### src/rtl/falafel_req_arbiter.sv
// ----------------------------------------------------------------------------
// falafel_req_arbiter
//
// Purpose:
//   Schedules pending alloc and free requests from the two request FIFOs onto
//   the single allocator core. Only one operation is outstanding at a time.
//   Free requests win ties, but only for MAX_FREE_BURST consecutive grants
//   while an alloc is waiting. The granted command is held stable until the
//   core accepts it. The arbiter then waits for the core's done pulse before
//   it pops another request.
//
// Ports:
//   clk_i, rst_i          clock, asynchronous active-high reset
//   alloc_req_*           alloc FIFO head (val/id/size in, rdy = pop out)
//   free_req_*            free FIFO head  (val/id/size in, rdy = pop out)
//   core_req_*            command to core (val/is_alloc/id/size out, rdy in)
//   core_done_i           one-cycle completion pulse from the core
//   busy_o                high while an operation is outstanding
//
// Optional feature (macro FALAFEL_ARB_STATS_EN):
//   When the macro is defined, the block adds three outputs:
//   stat_alloc_cnt_o, stat_free_cnt_o and stat_stall_cnt_o. They are 32-bit
//   wrapping counters of alloc handshakes, free handshakes and ISSUE stall
//   cycles.
// ----------------------------------------------------------------------------
module falafel_req_arbiter #(
   parameter int unsigned DATA_W         = 64,
   parameter int unsigned MAX_FREE_BURST = 4
) (
   input  logic              clk_i,
   input  logic              rst_i,
   input  logic              alloc_req_val_i,
   output logic              alloc_req_rdy_o,
   input  logic [DATA_W-1:0] alloc_req_id_i,
   input  logic [DATA_W-1:0] alloc_req_size_i,
   input  logic              free_req_val_i,
   output logic              free_req_rdy_o,
   input  logic [DATA_W-1:0] free_req_id_i,
   input  logic [DATA_W-1:0] free_req_size_i,
   output logic              core_req_val_o,
   input  logic              core_req_rdy_i,
   output logic              core_req_is_alloc_o,
   output logic [DATA_W-1:0] core_req_id_o,
   output logic [DATA_W-1:0] core_req_size_o,
   input  logic              core_done_i,
`ifdef FALAFEL_ARB_STATS_EN
   output logic [31:0]       stat_alloc_cnt_o,
   output logic [31:0]       stat_free_cnt_o,
   output logic [31:0]       stat_stall_cnt_o,
`endif
   output logic              busy_o
);

   localparam int unsigned CNT_W     = 4;
   localparam logic [CNT_W-1:0] BURST_MAX = CNT_W'(MAX_FREE_BURST);

   typedef enum logic [1:0] {
      IDLE      = 2'd0,
      ISSUE     = 2'd1,
      WAIT_DONE = 2'd2
   } state_t;

   state_t           state;
   logic [CNT_W-1:0] free_burst_cnt;
   logic             grant_free;
   logic             grant_alloc;

   // Grant selection: only in IDLE, never while reset is asserted.
   // Free wins unless it has already used up its burst allowance over a
   // waiting alloc.
   always_comb begin
      grant_free  = 1'b0;
      grant_alloc = 1'b0;
      if (!rst_i && (state == IDLE)) begin
         if (free_req_val_i && (!alloc_req_val_i || (free_burst_cnt < BURST_MAX))) begin
            grant_free = 1'b1;
         end else if (alloc_req_val_i) begin
            grant_alloc = 1'b1;
         end
      end
   end

   // The FIFO pop happens in the same cycle as the grant.
   assign free_req_rdy_o  = grant_free;
   assign alloc_req_rdy_o = grant_alloc;

   // Control FSM with registered command outputs.
   always_ff @(posedge clk_i or posedge rst_i) begin
      if (rst_i) begin
         state               <= IDLE;
         core_req_val_o      <= 1'b0;
         core_req_is_alloc_o <= 1'b0;
         core_req_id_o       <= '0;
         core_req_size_o     <= '0;
         free_burst_cnt      <= '0;
         busy_o              <= 1'b0;
      end else begin
         case (state)
            IDLE: begin
               if (grant_free || grant_alloc) begin
                  state               <= ISSUE;
                  busy_o              <= 1'b1;
                  core_req_val_o      <= 1'b1;
                  core_req_is_alloc_o <= grant_alloc;
                  core_req_id_o       <= grant_alloc ? alloc_req_id_i   : free_req_id_i;
                  core_req_size_o     <= grant_alloc ? alloc_req_size_i : free_req_size_i;
                  // The burst count only grows while an alloc is actually
                  // being passed over.
                  if (grant_alloc || !alloc_req_val_i) begin
                     free_burst_cnt <= '0;
                  end else if (free_burst_cnt < BURST_MAX) begin
                     free_burst_cnt <= free_burst_cnt + CNT_W'(1);
                  end
               end
            end
            ISSUE: begin
               if (core_req_rdy_i) begin
                  state          <= WAIT_DONE;
                  core_req_val_o <= 1'b0;
               end
            end
            WAIT_DONE: begin
               if (core_done_i) begin
                  state  <= IDLE;
                  busy_o <= 1'b0;
               end
            end
            default: begin
               state          <= IDLE;
               busy_o         <= 1'b0;
               core_req_val_o <= 1'b0;
            end
         endcase
      end
   end

`ifdef FALAFEL_ARB_STATS_EN
   // Handshake and stall counters. They wrap naturally at 2^32.
   always_ff @(posedge clk_i or posedge rst_i) begin
      if (rst_i) begin
         stat_alloc_cnt_o <= '0;
         stat_free_cnt_o  <= '0;
         stat_stall_cnt_o <= '0;
      end else if (state == ISSUE) begin
         if (core_req_rdy_i) begin
            if (core_req_is_alloc_o) begin
               stat_alloc_cnt_o <= stat_alloc_cnt_o + 32'd1;
            end else begin
               stat_free_cnt_o  <= stat_free_cnt_o + 32'd1;
            end
         end else begin
            stat_stall_cnt_o <= stat_stall_cnt_o + 32'd1;
         end
      end
   end
`endif

endmodule

### config.mk
export PLATFORM = ihp-sg13g2
export DESIGN_NAME = falafel_req_arbiter
export DESIGN_NICKNAME = d
export VERILOG_FILES = /design/src/rtl/falafel_req_arbiter.sv
export SDC_FILE = /design/constraint.sdc
export NUM_CORES = 1
export LEC_CHECK = 0
export BUFFER_PORTS_ARGS = -buffer_cell sg13g2_buf_2
export CELL_PAD_IN_SITES_DETAIL_PLACEMENT = 0
export CELL_PAD_IN_SITES_GLOBAL_PLACEMENT = 1
export CORE_MARGIN = 20
export CORE_UTILIZATION = 38
export CTS_BUF_LIST = sg13g2_buf_4
export CTS_CLUSTER_SIZE = 6
export DETAILED_ROUTE_END_ITERATION = 6
export GPL_ROUTABILITY_DRIVEN = 0
export PLACE_DENSITY = 0.95
export SLEW_MARGIN = 20
export SYNTH_ARGS = -nofsm -noshare
export SYNTH_HDL_FRONTEND = slang
export SYNTH_SLANG_ARGS = --single-unit
### constraint.sdc
create_clock -name clk_i -period 8.8 [get_ports clk_i]
set_clock_uncertainty 0.1 [all_clocks]
set_input_delay 0.88 -clock clk_i [delete_from_list [all_inputs] [get_ports clk_i]]
set_output_delay 0.88 -clock clk_i [all_outputs]
set_load 0.02 [all_outputs]
Yosys cells after proc, flatten, opt, wreduce, memory -nomap -nowiden

Cells that the tools add are included.

Bits of input ports: 262
Output and inout port bits: 133
Register bits: 137

Reduce and logical (&&, ||, !) cells: 14
$lt $le $gt $ge: 1
Add/sub/neg operators: 1
Muxes and demuxes: 18
Equality and inequality tests: 5
Bitwise gates (word level): 2

Operator list:

| operator                                                                      | count |
|---|---|
| 64-bit two-way mux                                                            | 2 |
| 3-bit AND reduction                                                           | 4 |
| 1-bit two-way mux                                                             | 8 |
| 4-bit two-way mux                                                             | 2 |
| 2-bit two-way mux                                                             | 3 |
| 1-bit one-hot mux with 3 select lines                                         | 2 |
| 2-bit one-hot mux with 3 select lines                                         | 1 |
| 4-bit by 1-bit adder with 4-bit output (second input constant)                | 1 |
| 4-bit by 3-bit less-than comparator with 1-bit output (second input constant) | 1 |
| 2-bit != test (second input constant)                                         | 2 |
| 1-bit logical OR                                                              | 3 |
| 2-bit by 1-bit equality test with 1-bit output (second input constant)        | 1 |
| 2-bit equality test (second input constant)                                   | 1 |
| 1-bit logical AND                                                             | 2 |
| 1-bit logical NOT                                                             | 2 |
| 2-bit logical NOT                                                             | 1 |
| 2-bit by 1-bit != test with 1-bit output (second input constant)              | 1 |
| 1-bit inverter                                                                | 2 |
| 2-bit AND reduction                                                           | 1 |
| 2-bit nonzero test                                                            | 1 |

Logic depth before layout (Yosys ltp)

Gate-level depths: netlist of the first run.

Depth in word-level cells: 8
Depth in mapped cells: 8
Mapped depth without buffers: 5

Worst setup path before layout of the first run

No wires, ideal clock.

Path type: in2out
Start point: input rst_i
End point: output free_req_rdy_o
Cell stages on the path: 4
Path slack: 6.462 ns
Data arrival time: 1.358 ns
Path buffers: 2
Path through: nor3_2 -> and3_1 -> buf_2 -> buf_2

Longest elaborated chain between the ends: 3

Ends and longest elaborated chain:

| what                               | line | RTL |
|---|---|---|
| start, declared                    | 31   | `input logic rst_i,` |
| 1-bit logical NOT (no source line) | n/a  |  |
| 1-bit logical AND                  | 74   | `if (!rst_i && (state == IDLE)) begin` |
| 1-bit two-way mux                  | 74   |  |
| end, declared                      | 37   | `output logic free_req_rdy_o,` |

No other way between the ends.

Final worst setup path of the first run

Same ends and word-level chain as after synthesis.

==> results of run 1 <==
Yosys cell counts:
| library cell | instances | area, sq um |
|---|---|---|
| a21o_1 | 4 | 50.8 |
| a21oi_1 | 1 | 9.07 |
| a221oi_1 | 98 | 1420 |
| a22oi_1 | 31 | 336 |
| and2_1 | 1 | 9.07 |
| and3_1 | 1 | 12.7 |
| buf_16 | 3 | 136 |
| buf_2 | 12 | 109 |
| buf_4 | 12 | 174 |
| buf_8 | 18 | 425 |
| dfrbpq_1 | 137 | 6710 |
| inv_1 | 230 | 1250 |
| inv_8 | 1 | 18.1 |
| nand2_1 | 3 | 21.8 |
| nand2_2 | 1 | 10.9 |
| nand2b_1 | 3 | 27.2 |
| nand3_1 | 2 | 18.1 |
| nand3b_1 | 1 | 12.7 |
| nor2_1 | 101 | 733 |
| nor2b_2 | 1 | 12.7 |
| nor3_2 | 1 | 16.3 |
| nor4_1 | 1 | 10.9 |
| o21ai_1 | 36 | 327 |
critical path: cells and delay by family:
kind | cells | cell delay (ps)
buf+inv | 2 | 240
simple gates | 2 | 380
flip-flops by register name (all words and copies together), names as in the netlist:
name	flops
busy_o	1
core_req_id_o	64
core_req_is_alloc_o	1
core_req_size_o	64
core_req_val_o	1
free_burst_cnt	4
state	2
report_power, final:
group / switching (mW) / internal, mW
registers: 0.103 / 1.22
logic: 0.432 / 0.287
clock network: 0.169 / 0.206
total: 0.703 / 1.71
layout make-up:
cell class                 instances  share of cell area [%]
clock inverter                     9                   0.307
timing repair buffer             477                    26.2
multi-input combinational        286                    19.0
clock buffer                      49                    4.46
sequential                       137                    42.1
inverter                         231                    7.96
per-stage QoR:
step	util (%)	setup WS [ps]	total power, mW	cells	area [sq um]
after floorplan	-	5270	1.73	699	11900
after global placement	49.6	6080	2.04	1131	15200
after detailed placement	49.6	6000	2.05	1131	15200
after CTS	52.1	6300	2.43	1189	16000
after global routing	52.1	6270	2.54	1189	16000
final	52.1	6310	2.42	1189	16000
logic make-up after synthesis:
| group | after synthesis |
|---|---|
| AOI/OAI and AO/OA | 170 |
| buffers and inverters | 276 |
| DFF | 137 |
| and+or+nand+nor | 116 |
worst max path at each step:
stage | from | end | slack (ps) | depth (start not counted)
after floorplan | rst_i | busy_o$_DFFE_PP0P_ | 5270 | 1
after detailed placement | rst_i | core_req_size_o[49]$_DFFE_PP0P_ | 6000 | 8
after global routing | rst_i | free_req_rdy_o | 6270 | 4
final | rst_i | free_req_rdy_o | 6310 | 4
after global placement | rst_i | core_req_size_o[46]$_DFFE_PP0P_ | 6080 | 8
after CTS | rst_i | free_req_rdy_o | 6300 | 4
metal layers:
layer / share of wire, % / vias to the layer above / global-route usage, %
Metal5: 0 / - / 0
Metal4: 3.3 / 0 / 0.336
Metal3: 48 / 164 / 16.8
Metal2: 49 / 3052 / 22.2
Metal1: - / 3356 / -
==> results.py, run 1 <==
metrics = {
    "clock_network": {
        "cts_root_buffer": "buf_4",
        "cts_made_buffers": 49,
        "cts_tree": "done",
        "postCtsSetupBuffers": 0,
        "htree_levels": 5,
        "cts_hold_buf": 0,
        "path_clk_slew_ps": 40,
        "cts_resized": 0,
        "ctsLongestPathBuffers": 3,
        "clock_sinks": 137,
        "clock_latency_ps": 380,
    },
    "setup_path": {
        "path_max_fanout": 8,
        "ff2ff_setup_slack_ps": 6710,
        "worstSetupPathType": "input port to output pin",
        "r2r-start": "state[0]$_DFFE_PP0P_",
        "crit_slowest_cell": "and3_1",
        "slowest_delay_ps": 260,
        "endpoint_kind": "output pin",
        "path_cells": "buf_2 -> nor3_2 -> and3_1 -> buf_2",
        "required_ps": 7820,
        "worstReg2RegEnd": "core_req_size_o[49]$_DFFE_PP0P_",
        "cp.arrival_ps": 1510,
        "cpMostUsedCell": "buf_2",
        "worst_r2r_path_depth": 9,
        "crit_path_start_kind": "input port",
    },
    "sta": {
        "rsz0062_at_grt": "false",
        "holdWs_ps": 187,
        "drv_fanout": 1,
        "drv_slew": 0,
        "worst_pin_slew_ps": 249,
        "relSlewSlack_pct": 90.1,
        "max_freq_mhz": 402,
        "hold_viol": 0,
        "final.setup.tns_ps": 0,
        "min_period_ps": 2490,
        "setup_viol": 0,
        "period_share_pct": 28.2,
    },
    "routing": {
        "wl_metal2_microns": 17100,
        "drcViolationCount": 0,
        "wl_metal3_microns": 16700,
        "via_count": 6572,
        "viasPerCell": 5.53,
        "wl_per_cell_microns": 29.5,
        "firstDrtPassIters": 5,
        "wl_metal4_microns": 1170,
        "drtIter0Drc": 319,
        "routed_wl_microns": 35000,
        "postRouteAntennaNets": 0,
    },
    "final_layout": {
        "multi_input_area_sq_um": 3030,
        "area_growth_pct": 34.5,
        "seq_area_sq_um": 6710,
        "num_antenna_cells": 0,
        "drive_above_1_share_pct": 37.6,
        "layout.nets": 1444,
        "most-common-layout-cells": "buf_2 (394), inv_1 (239), dfrbpq_1 (137), nor2_1 (101), a221oi_1 (98)",
        "fillerInstances": 1782,
        "final_common_cell": "buf_2",
    },
    "global_routing": {
        "gr-total-overflow": 0,
        "antenna_found_initial": 0,
        "grt_max_degree": 17,
        "grt_pass1_wl_microns": 51100,
        "grt_usage_pct": 9.68,
        "grt_pass1_vias": 6934,
    },
    "die": {
        "fp.dieW_microns": 217,
        "io_pins": 395,
        "taps": 0,
        "dieArea_sq_um": 46900,
        "die-height_microns": 217,
        "core_area_sq_um": 30600,
        "start_util_pct": 38.7,
        "rows": 46,
    },
    "synth": {
        "synth_compound_gate_area_share_pct": 18.1,
        "synthMuxAreaShare_pct": 0,
        "synth_nets": 961,
        "synth_cell_type_count": 23,
        "ys_seq_area_share_pct": 56.6,
        "synth_comb_area_leader": "compound AO/OA/AOI/OAI gates",
        "syn_avg_cell_area_sq_um": 17.0,
        "yosysWarningCount": 1,
        "synthCells": 699,
        "synth_xor_area_share_pct": 0,
        "ys_seq_elements": 137,
        "netlist_area_sq_um": 11900,
        "synthSimpleGateAreaFrac_pct": 7.47,
    },
    "worst_hold_path": {
        "min_from": "free_burst_cnt[3]$_DFFE_PP0P_",
        "hold_path_class": "flip-flop to flip-flop",
        "holdPathEnd": "free_burst_cnt[3]$_DFFE_PP0P_",
        "hold_depth": 1,
    },
    "power_and_ir_drop": {
        "cellPowerDensity_nw_per_um2": 152,
        "leakage_nw": 1010,
        "vdd_ir_drop_max_v": 0.00246,
    },
    "run": {
        "max_cap_violations": 0,
    },
    "outcome": {
        "status": "complete, but fails checks",
        "violations": "fanout limit",
    },
    "placement": {
        "portBuffers": 394,
        "hpwl_microns": 29400,
    },
}
(Power assumes the default switching activity.)
==> run 2, diff against run 1 <==
Settings changed: CORE_UTILIZATION 38 to 35, PLACE_DENSITY 0.95 to 0.9.
Clock period 8.8 ns to 2.4 ns, I/O delays scaled along.
==> results.py, run 2 (synthesis gave the netlist of run 1 again) <==
metrics = {
    "final_layout": {
        "design_area_sq_um": 20300,
        "area_growth_pct": 71.3,
        "drive_above_1_share_pct": 31.2,
        "num_antenna_cells": 0,
        "most-common-layout-cells": "buf_2 (400), dlygate4sd3_1 (262), inv_1 (238), dfrbpq_1 (137), nor2_1 (101)",
        "largestRegisters": "core_req_id_o: 64 flops, core_req_size_o: 64 flops, free_burst_cnt: 4 flops",
        "layout.nets": 1714,
        "fillerInstances": 1586,
        "final_common_cell": "buf_2",
    },
    "routing": {
        "wl_per_cell_microns": 31.4,
        "drtIter0Drc": 518,
        "wl_metal4_microns": 3180,
        "routed_wl_microns": 45800,
        "firstDrtPassIters": 5,
        "wl_metal3_microns": 19200,
        "drcViolationCount": 0,
        "postRouteAntennaNets": 0,
        "viasPerCell": 5.61,
        "via_count": 8191,
        "wl_metal2_microns": 23500,
    },
    "worst_hold_path": {
        "min_from": "free_burst_cnt[3]$_DFFE_PP0P_",
        "hold_depth": 1,
        "holdPathEnd": "free_burst_cnt[3]$_DFFE_PP0P_",
        "hold_path_class": "flip-flop to flip-flop",
    },
    "die": {
        "fp.dieW_microns": 224,
        "core_area_sq_um": 32700,
        "die-height_microns": 224,
        "io_pins": 395,
        "dieArea_sq_um": 50200,
        "start_util_pct": 36.3,
        "rows": 47,
        "taps": 0,
    },
    "sta": {
        "worst_pin_slew_ps": 248,
        "max_freq_mhz": 485,
        "setup_viol": 0,
        "drv_slew": 0,
        "rsz0062_at_grt": "false",
        "hold_viol": 0,
        "min_period_ps": 2060,
        "period_share_pct": 85.9,
        "final.setup.tns_ps": 0,
        "relSlewSlack_pct": 90.1,
        "drv_fanout": 1,
    },
    "power_and_ir_drop": {
        "pwr-share-comb_pct": 40.0,
        "p_seq_share_pct": 46.8,
        "p_clk_share_pct": 13.2,
        "cellPowerDensity_nw_per_um2": 514,
        "p_sw_mw": 2.91,
        "p_sw_share_pct": 27.8,
        "leakage_nw": 973,
        "p_int_mw": 7.54,
        "vdd_ir_drop_max_v": 0.00469,
    },
    "outcome": {
        "status": "complete, but fails checks",
        "violations": "fanout limit",
    },
    "setup_path": {
        "r2r-start": "state[0]$_DFFE_PP0P_",
        "critPathTopFamily": "buffers and inverters",
        "ff2ff_setup_slack_ps": 390,
        "crit_slowest_cell": "dlygate4sd3_1",
        "slowest_delay_ps": 410,
        "cp.arrival_ps": 2230,
        "endpoint_kind": "flip-flop",
        "worstSetupPathType": "input port to flip-flop",
        "worstReg2RegEnd": "core_req_size_o[49]$_DFFE_PP0P_",
        "path_cells": "dlygate4sd3_1 -> buf_2 -> nor3_2 -> and3_1 -> buf_2 -> buf_1 -> buf_1 -> a221oi_1 -> dlygate4sd3_1",
        "required_ps": 2570,
        "worst_r2r_path_depth": 7,
        "crit_path_start_kind": "input port",
        "timing.critical_path.buf_inv": 6,
        "path_max_fanout": 8,
    },
    "global_routing": {
        "grt_pass1_wl_microns": 65300,
        "grt_max_degree": 17,
        "grt_pass1_vias": 8253,
        "gr-total-overflow": 0,
        "grt_usage_pct": 11.6,
        "antenna_found_initial": 0,
    },
    "clock_network": {
        "cts_resized": 0,
        "clock_latency_ps": 390,
        "htree_levels": 5,
        "path_clk_slew_ps": 40,
        "cts_root_buffer": "buf_4",
        "clock_sinks": 137,
        "cts_hold_buf": 240,
        "cts_tree": "done",
        "postCtsSetupBuffers": 0,
        "ctsLongestPathBuffers": 3,
        "cts_made_buffers": 49,
    },
    "run": {
        "max_cap_violations": 0,
    },
    "placement": {
        "dpl_cell_area_sq_um": 15300,
        "portBuffers": 394,
        "hpwl_microns": 30500,
    },
}
run 2: cell type report:
cell class	count	area, sq um	area share [%]
clock buffer	49	711	3.50
timing repair buffer	747	8530	42.0
sequential	137	6710	33.1
multi-input combinational	286	3030	14.9
inverter	231	1270	6.26
clock inverter	9	49.0	0.241
run 2: worst max path at each step:
| stage | to | cells after the start | slack (ps) | start |
|---|---|---|---|---|
| 6_report | core_req_size_o[49]$_DFFE_PP0P_ | 9 | 340 | rst_i |
| 5_1_grt | core_req_id_o[60]$_DFFE_PP0P_ | 8 | 260 | state[0]$_DFFE_PP0P_ |
| 4_1_cts | core_req_size_o[20]$_DFFE_PP0P_ | 7 | 400 | state[0]$_DFFE_PP0P_ |
| 3_5_place_dp | core_req_size_o[24]$_DFFE_PP0P_ | 7 | 720 | rst_i |
| 3_3_place_gp | core_req_id_o[12]$_DFFE_PP0P_ | 7 | 800 | rst_i |
| 2_1_floorplan | busy_o$_DFFE_PP0P_ | 1 | 660 | rst_i |
run 2: per-stage QoR:
step	utilization (%)	instances	total power, mW	setup WS, ps	hold slack (ps)
floorplan	-	699	6.32	656	166
global placement	46.7	1139	7.50	795	176
detailed placement	46.7	1139	7.55	724	180
CTS	61.1	1437	10.2	395	-75.1
global route	62.2	1459	10.9	255	213
finish	62.2	1459	10.4	338	197
run 2: metal layers:
metal | global-route usage [%] | share of wire, % | up-vias
Metal3 | 17.1 | 42 | 426
Metal2 | 29.5 | 51 | 3866
Metal5 | 0.00685 | 0.057 | -
Metal4 | 1.14 | 6.9 | 7
Metal1 | - | - | 3892
run 2: power by group through the flow:
stage                     logic, mW  clock network, mW  registers [mW]
final                          4.18               1.38            4.88
after global routing           4.45               1.52            4.96
after CTS                      3.93               1.39            4.85
after detailed placement       2.68                  0            4.86
after global placement         2.63                  0            4.86
after floorplan               0.929                  0            5.39
==> run 3, diff against run 2 <==
Settings changed: BUFFER_PORTS_ARGS -buffer_cell sg13g2_buf_2 to default, CORE_UTILIZATION 35 to 45, CTS_BUF_LIST sg13g2_buf_4 to sg13g2_buf_4 sg13g2_buf_8 sg13g2_buf_16, DONT_BUFFER_PORTS from default to 1, PLACE_DENSITY 0.9 to 0.88.
==> results.py, run 3 (synthesis gave the netlist of run 1 again) <==
metrics = {
    "outcome": {
        "status": "complete, but fails checks",
        "violations": "fanout limit",
    },
    "worst_hold_path": {
        "hold_path_class": "input port to asynchronous set/reset pin",
    },
    "final_layout": {
        "fillerInstances": 1003,
        "area_growth_pct": 48.1,
        "seq_area_sq_um": 6710,
        "fin_util_pct": 68.4,
        "layout.nets": 1325,
        "most-common-layout-cells": "dlygate4sd3_1 (263), inv_1 (238), dfrbpq_1 (137), nor2_1 (101), a221oi_1 (98)",
        "multi_input_area_sq_um": 3030,
        "stdcell_count": 1070,
        "drive_above_1_share_pct": 5.33,
        "largestRegisters": "core_req_id_o: 64 flops, core_req_size_o: 64 flops, free_burst_cnt: 4 flops",
        "final_common_cell": "dlygate4sd3_1",
        "num_antenna_cells": 0,
    },
    "clock_network": {
        "path_clk_slew_ps": 20,
        "postCtsSetupBuffers": 0,
        "cts_tree": "done",
        "clock_sinks": 137,
        "cts_made_buffers": 49,
        "clock_latency_ps": 360,
        "cts_hold_buf": 163,
        "ctsLongestPathBuffers": 3,
        "cts_resized": 0,
        "htree_levels": 5,
        "cts_root_buffer": "buf_8",
    },
    "setup_path": {
        "cp.arrival_ps": 2230,
        "required_ps": 2540,
        "endpoint_kind": "flip-flop",
        "crit_path_start_kind": "input port",
        "path_max_fanout": 8,
        "worstSetupPathType": "input port to flip-flop",
    },
    "power_and_ir_drop": {
        "p_clk_share_pct": 25.4,
        "p_sw_mw": 2.99,
        "p_sw_share_pct": 26.8,
        "pwr-share-comb_pct": 23.1,
        "leakage_nw": 716,
        "p_int_mw": 8.17,
        "cellPowerDensity_nw_per_um2": 636,
        "p_seq_share_pct": 51.4,
        "vdd_ir_drop_max_v": 0.00749,
    },
    "routing": {
        "drcViolationCount": 0,
        "via_count": 7087,
        "wl_per_cell_microns": 39.1,
        "drtIter0Drc": 634,
        "firstDrtPassIters": 5,
        "postRouteAntennaNets": 0,
        "routed_wl_microns": 41800,
        "viasPerCell": 6.62,
    },
    "sta": {
        "period_share_pct": 87.2,
        "worst_pin_slew_ps": 338,
        "drv_fanout": 1,
        "setup_ws_ps": 308,
        "hold_viol": 0,
        "setup_viol": 0,
        "drv_slew": 0,
        "min_period_ps": 2090,
        "max_freq_mhz": 478,
        "relSlewSlack_pct": 86.5,
        "rsz0062_at_grt": "false",
        "final.setup.tns_ps": 0,
    },
    "die": {
        "io_pins": 395,
        "core_area_sq_um": 25700,
        "dieArea_sq_um": 40900,
        "die-height_microns": 202,
        "start_util_pct": 46.2,
        "rows": 42,
        "fp.dieW_microns": 202,
        "taps": 0,
    },
    "global_routing": {
        "grt_pass1_wl_microns": 52700,
        "grt_max_degree": 17,
        "grt_usage_pct": 11.6,
        "gr-total-overflow": 0,
        "grt_pass1_vias": 6313,
        "antenna_found_initial": 0,
    },
    "run": {
        "max_cap_violations": 0,
    },
    "placement": {
        "portBuffers": 0,
        "dp_slack_ps": 763,
        "hpwl_microns": 26200,
        "dp.cells": 749,
    },
}
==> run 3: cell count changes in the layout (fill, tap and decap cells not counted) <==
cell,change
buf_16,+16
dlygate4sd3_1,+1
buf_4,-50
buf_8,+33
buf_1,+8
buf_2,-397
==> run 3: routing by layer <==
metal | up-vias | GRT usage, % | wire (microns)
Metal5 | - | 0 | 15
Metal4 | 3 | 0.848 | 3960
Metal3 | 519 | 16.8 | 16700
Metal2 | 3430 | 30.2 | 21100
Metal1 | 3135 | - | -
==> run 3: area by class of cell <==
type,count,share of cell area [%]
inverters,231,7.24
flip-flops and latches,137,38.2
clock buffers,49,8.57
multi-input cells,286,17.3
clock inverters,9,0.279
repair buffers,358,28.4
==> run 3: path summary, 6_finish.rpt <==
path	start	end	slack, ps	cells past startpoint
worst max-delay path	rst_i	core_req_size_o[13]$_DFFE_PP0P_	310	9
worst min-delay path	rst_i	busy_o$_DFFE_PP0P_	150	2
worst max register to register	state[0]$_DFFE_PP0P_	core_req_size_o[13]$_DFFE_PP0P_	320	8
worst min register to register	free_burst_cnt[2]$_DFFE_PP0P_	free_burst_cnt[2]$_DFFE_PP0P_	220	2
max in group asynchronous	rst_i	core_req_size_o[38]$_DFFE_PP0P_	1530	4
min in group clk_i	free_burst_cnt[2]$_DFFE_PP0P_	free_burst_cnt[2]$_DFFE_PP0P_	220	2
==> run 3: critical path, stage by stage <==
cell	delay, ps
dlygate4sd3_1	390
nor3_2	140
nand2_2	90
nand2b_1	320
inv_8	60
buf_2	130
buf_1	250
a221oi_1	180
dlygate4sd3_1	430
==> run 3: power groups by stage <==
stage                     combinational [mW]  sequential [mW]  clock [mW]
after global routing                    2.77             5.83        2.96
after floorplan                        0.929             5.39           0
after detailed placement                1.04             5.72           0
after CTS                               1.88             5.72        2.82
after global placement                 0.945             5.72           0
final                                   2.58             5.74        2.84
==> run 3: metrics by stage <==
stage | hold WS [ps] | area [sq um] | power (mW)
3_3_place_gp | 178 | 11700 | 6.66
2_1_floorplan | 166 | 11900 | 6.32
3_5_place_dp | 180 | 11700 | 6.76
6_report | 148 | 17600 | 11.2
5_1_grt | 151 | 17600 | 11.6
4_1_cts | -121 | 15900 | 10.4
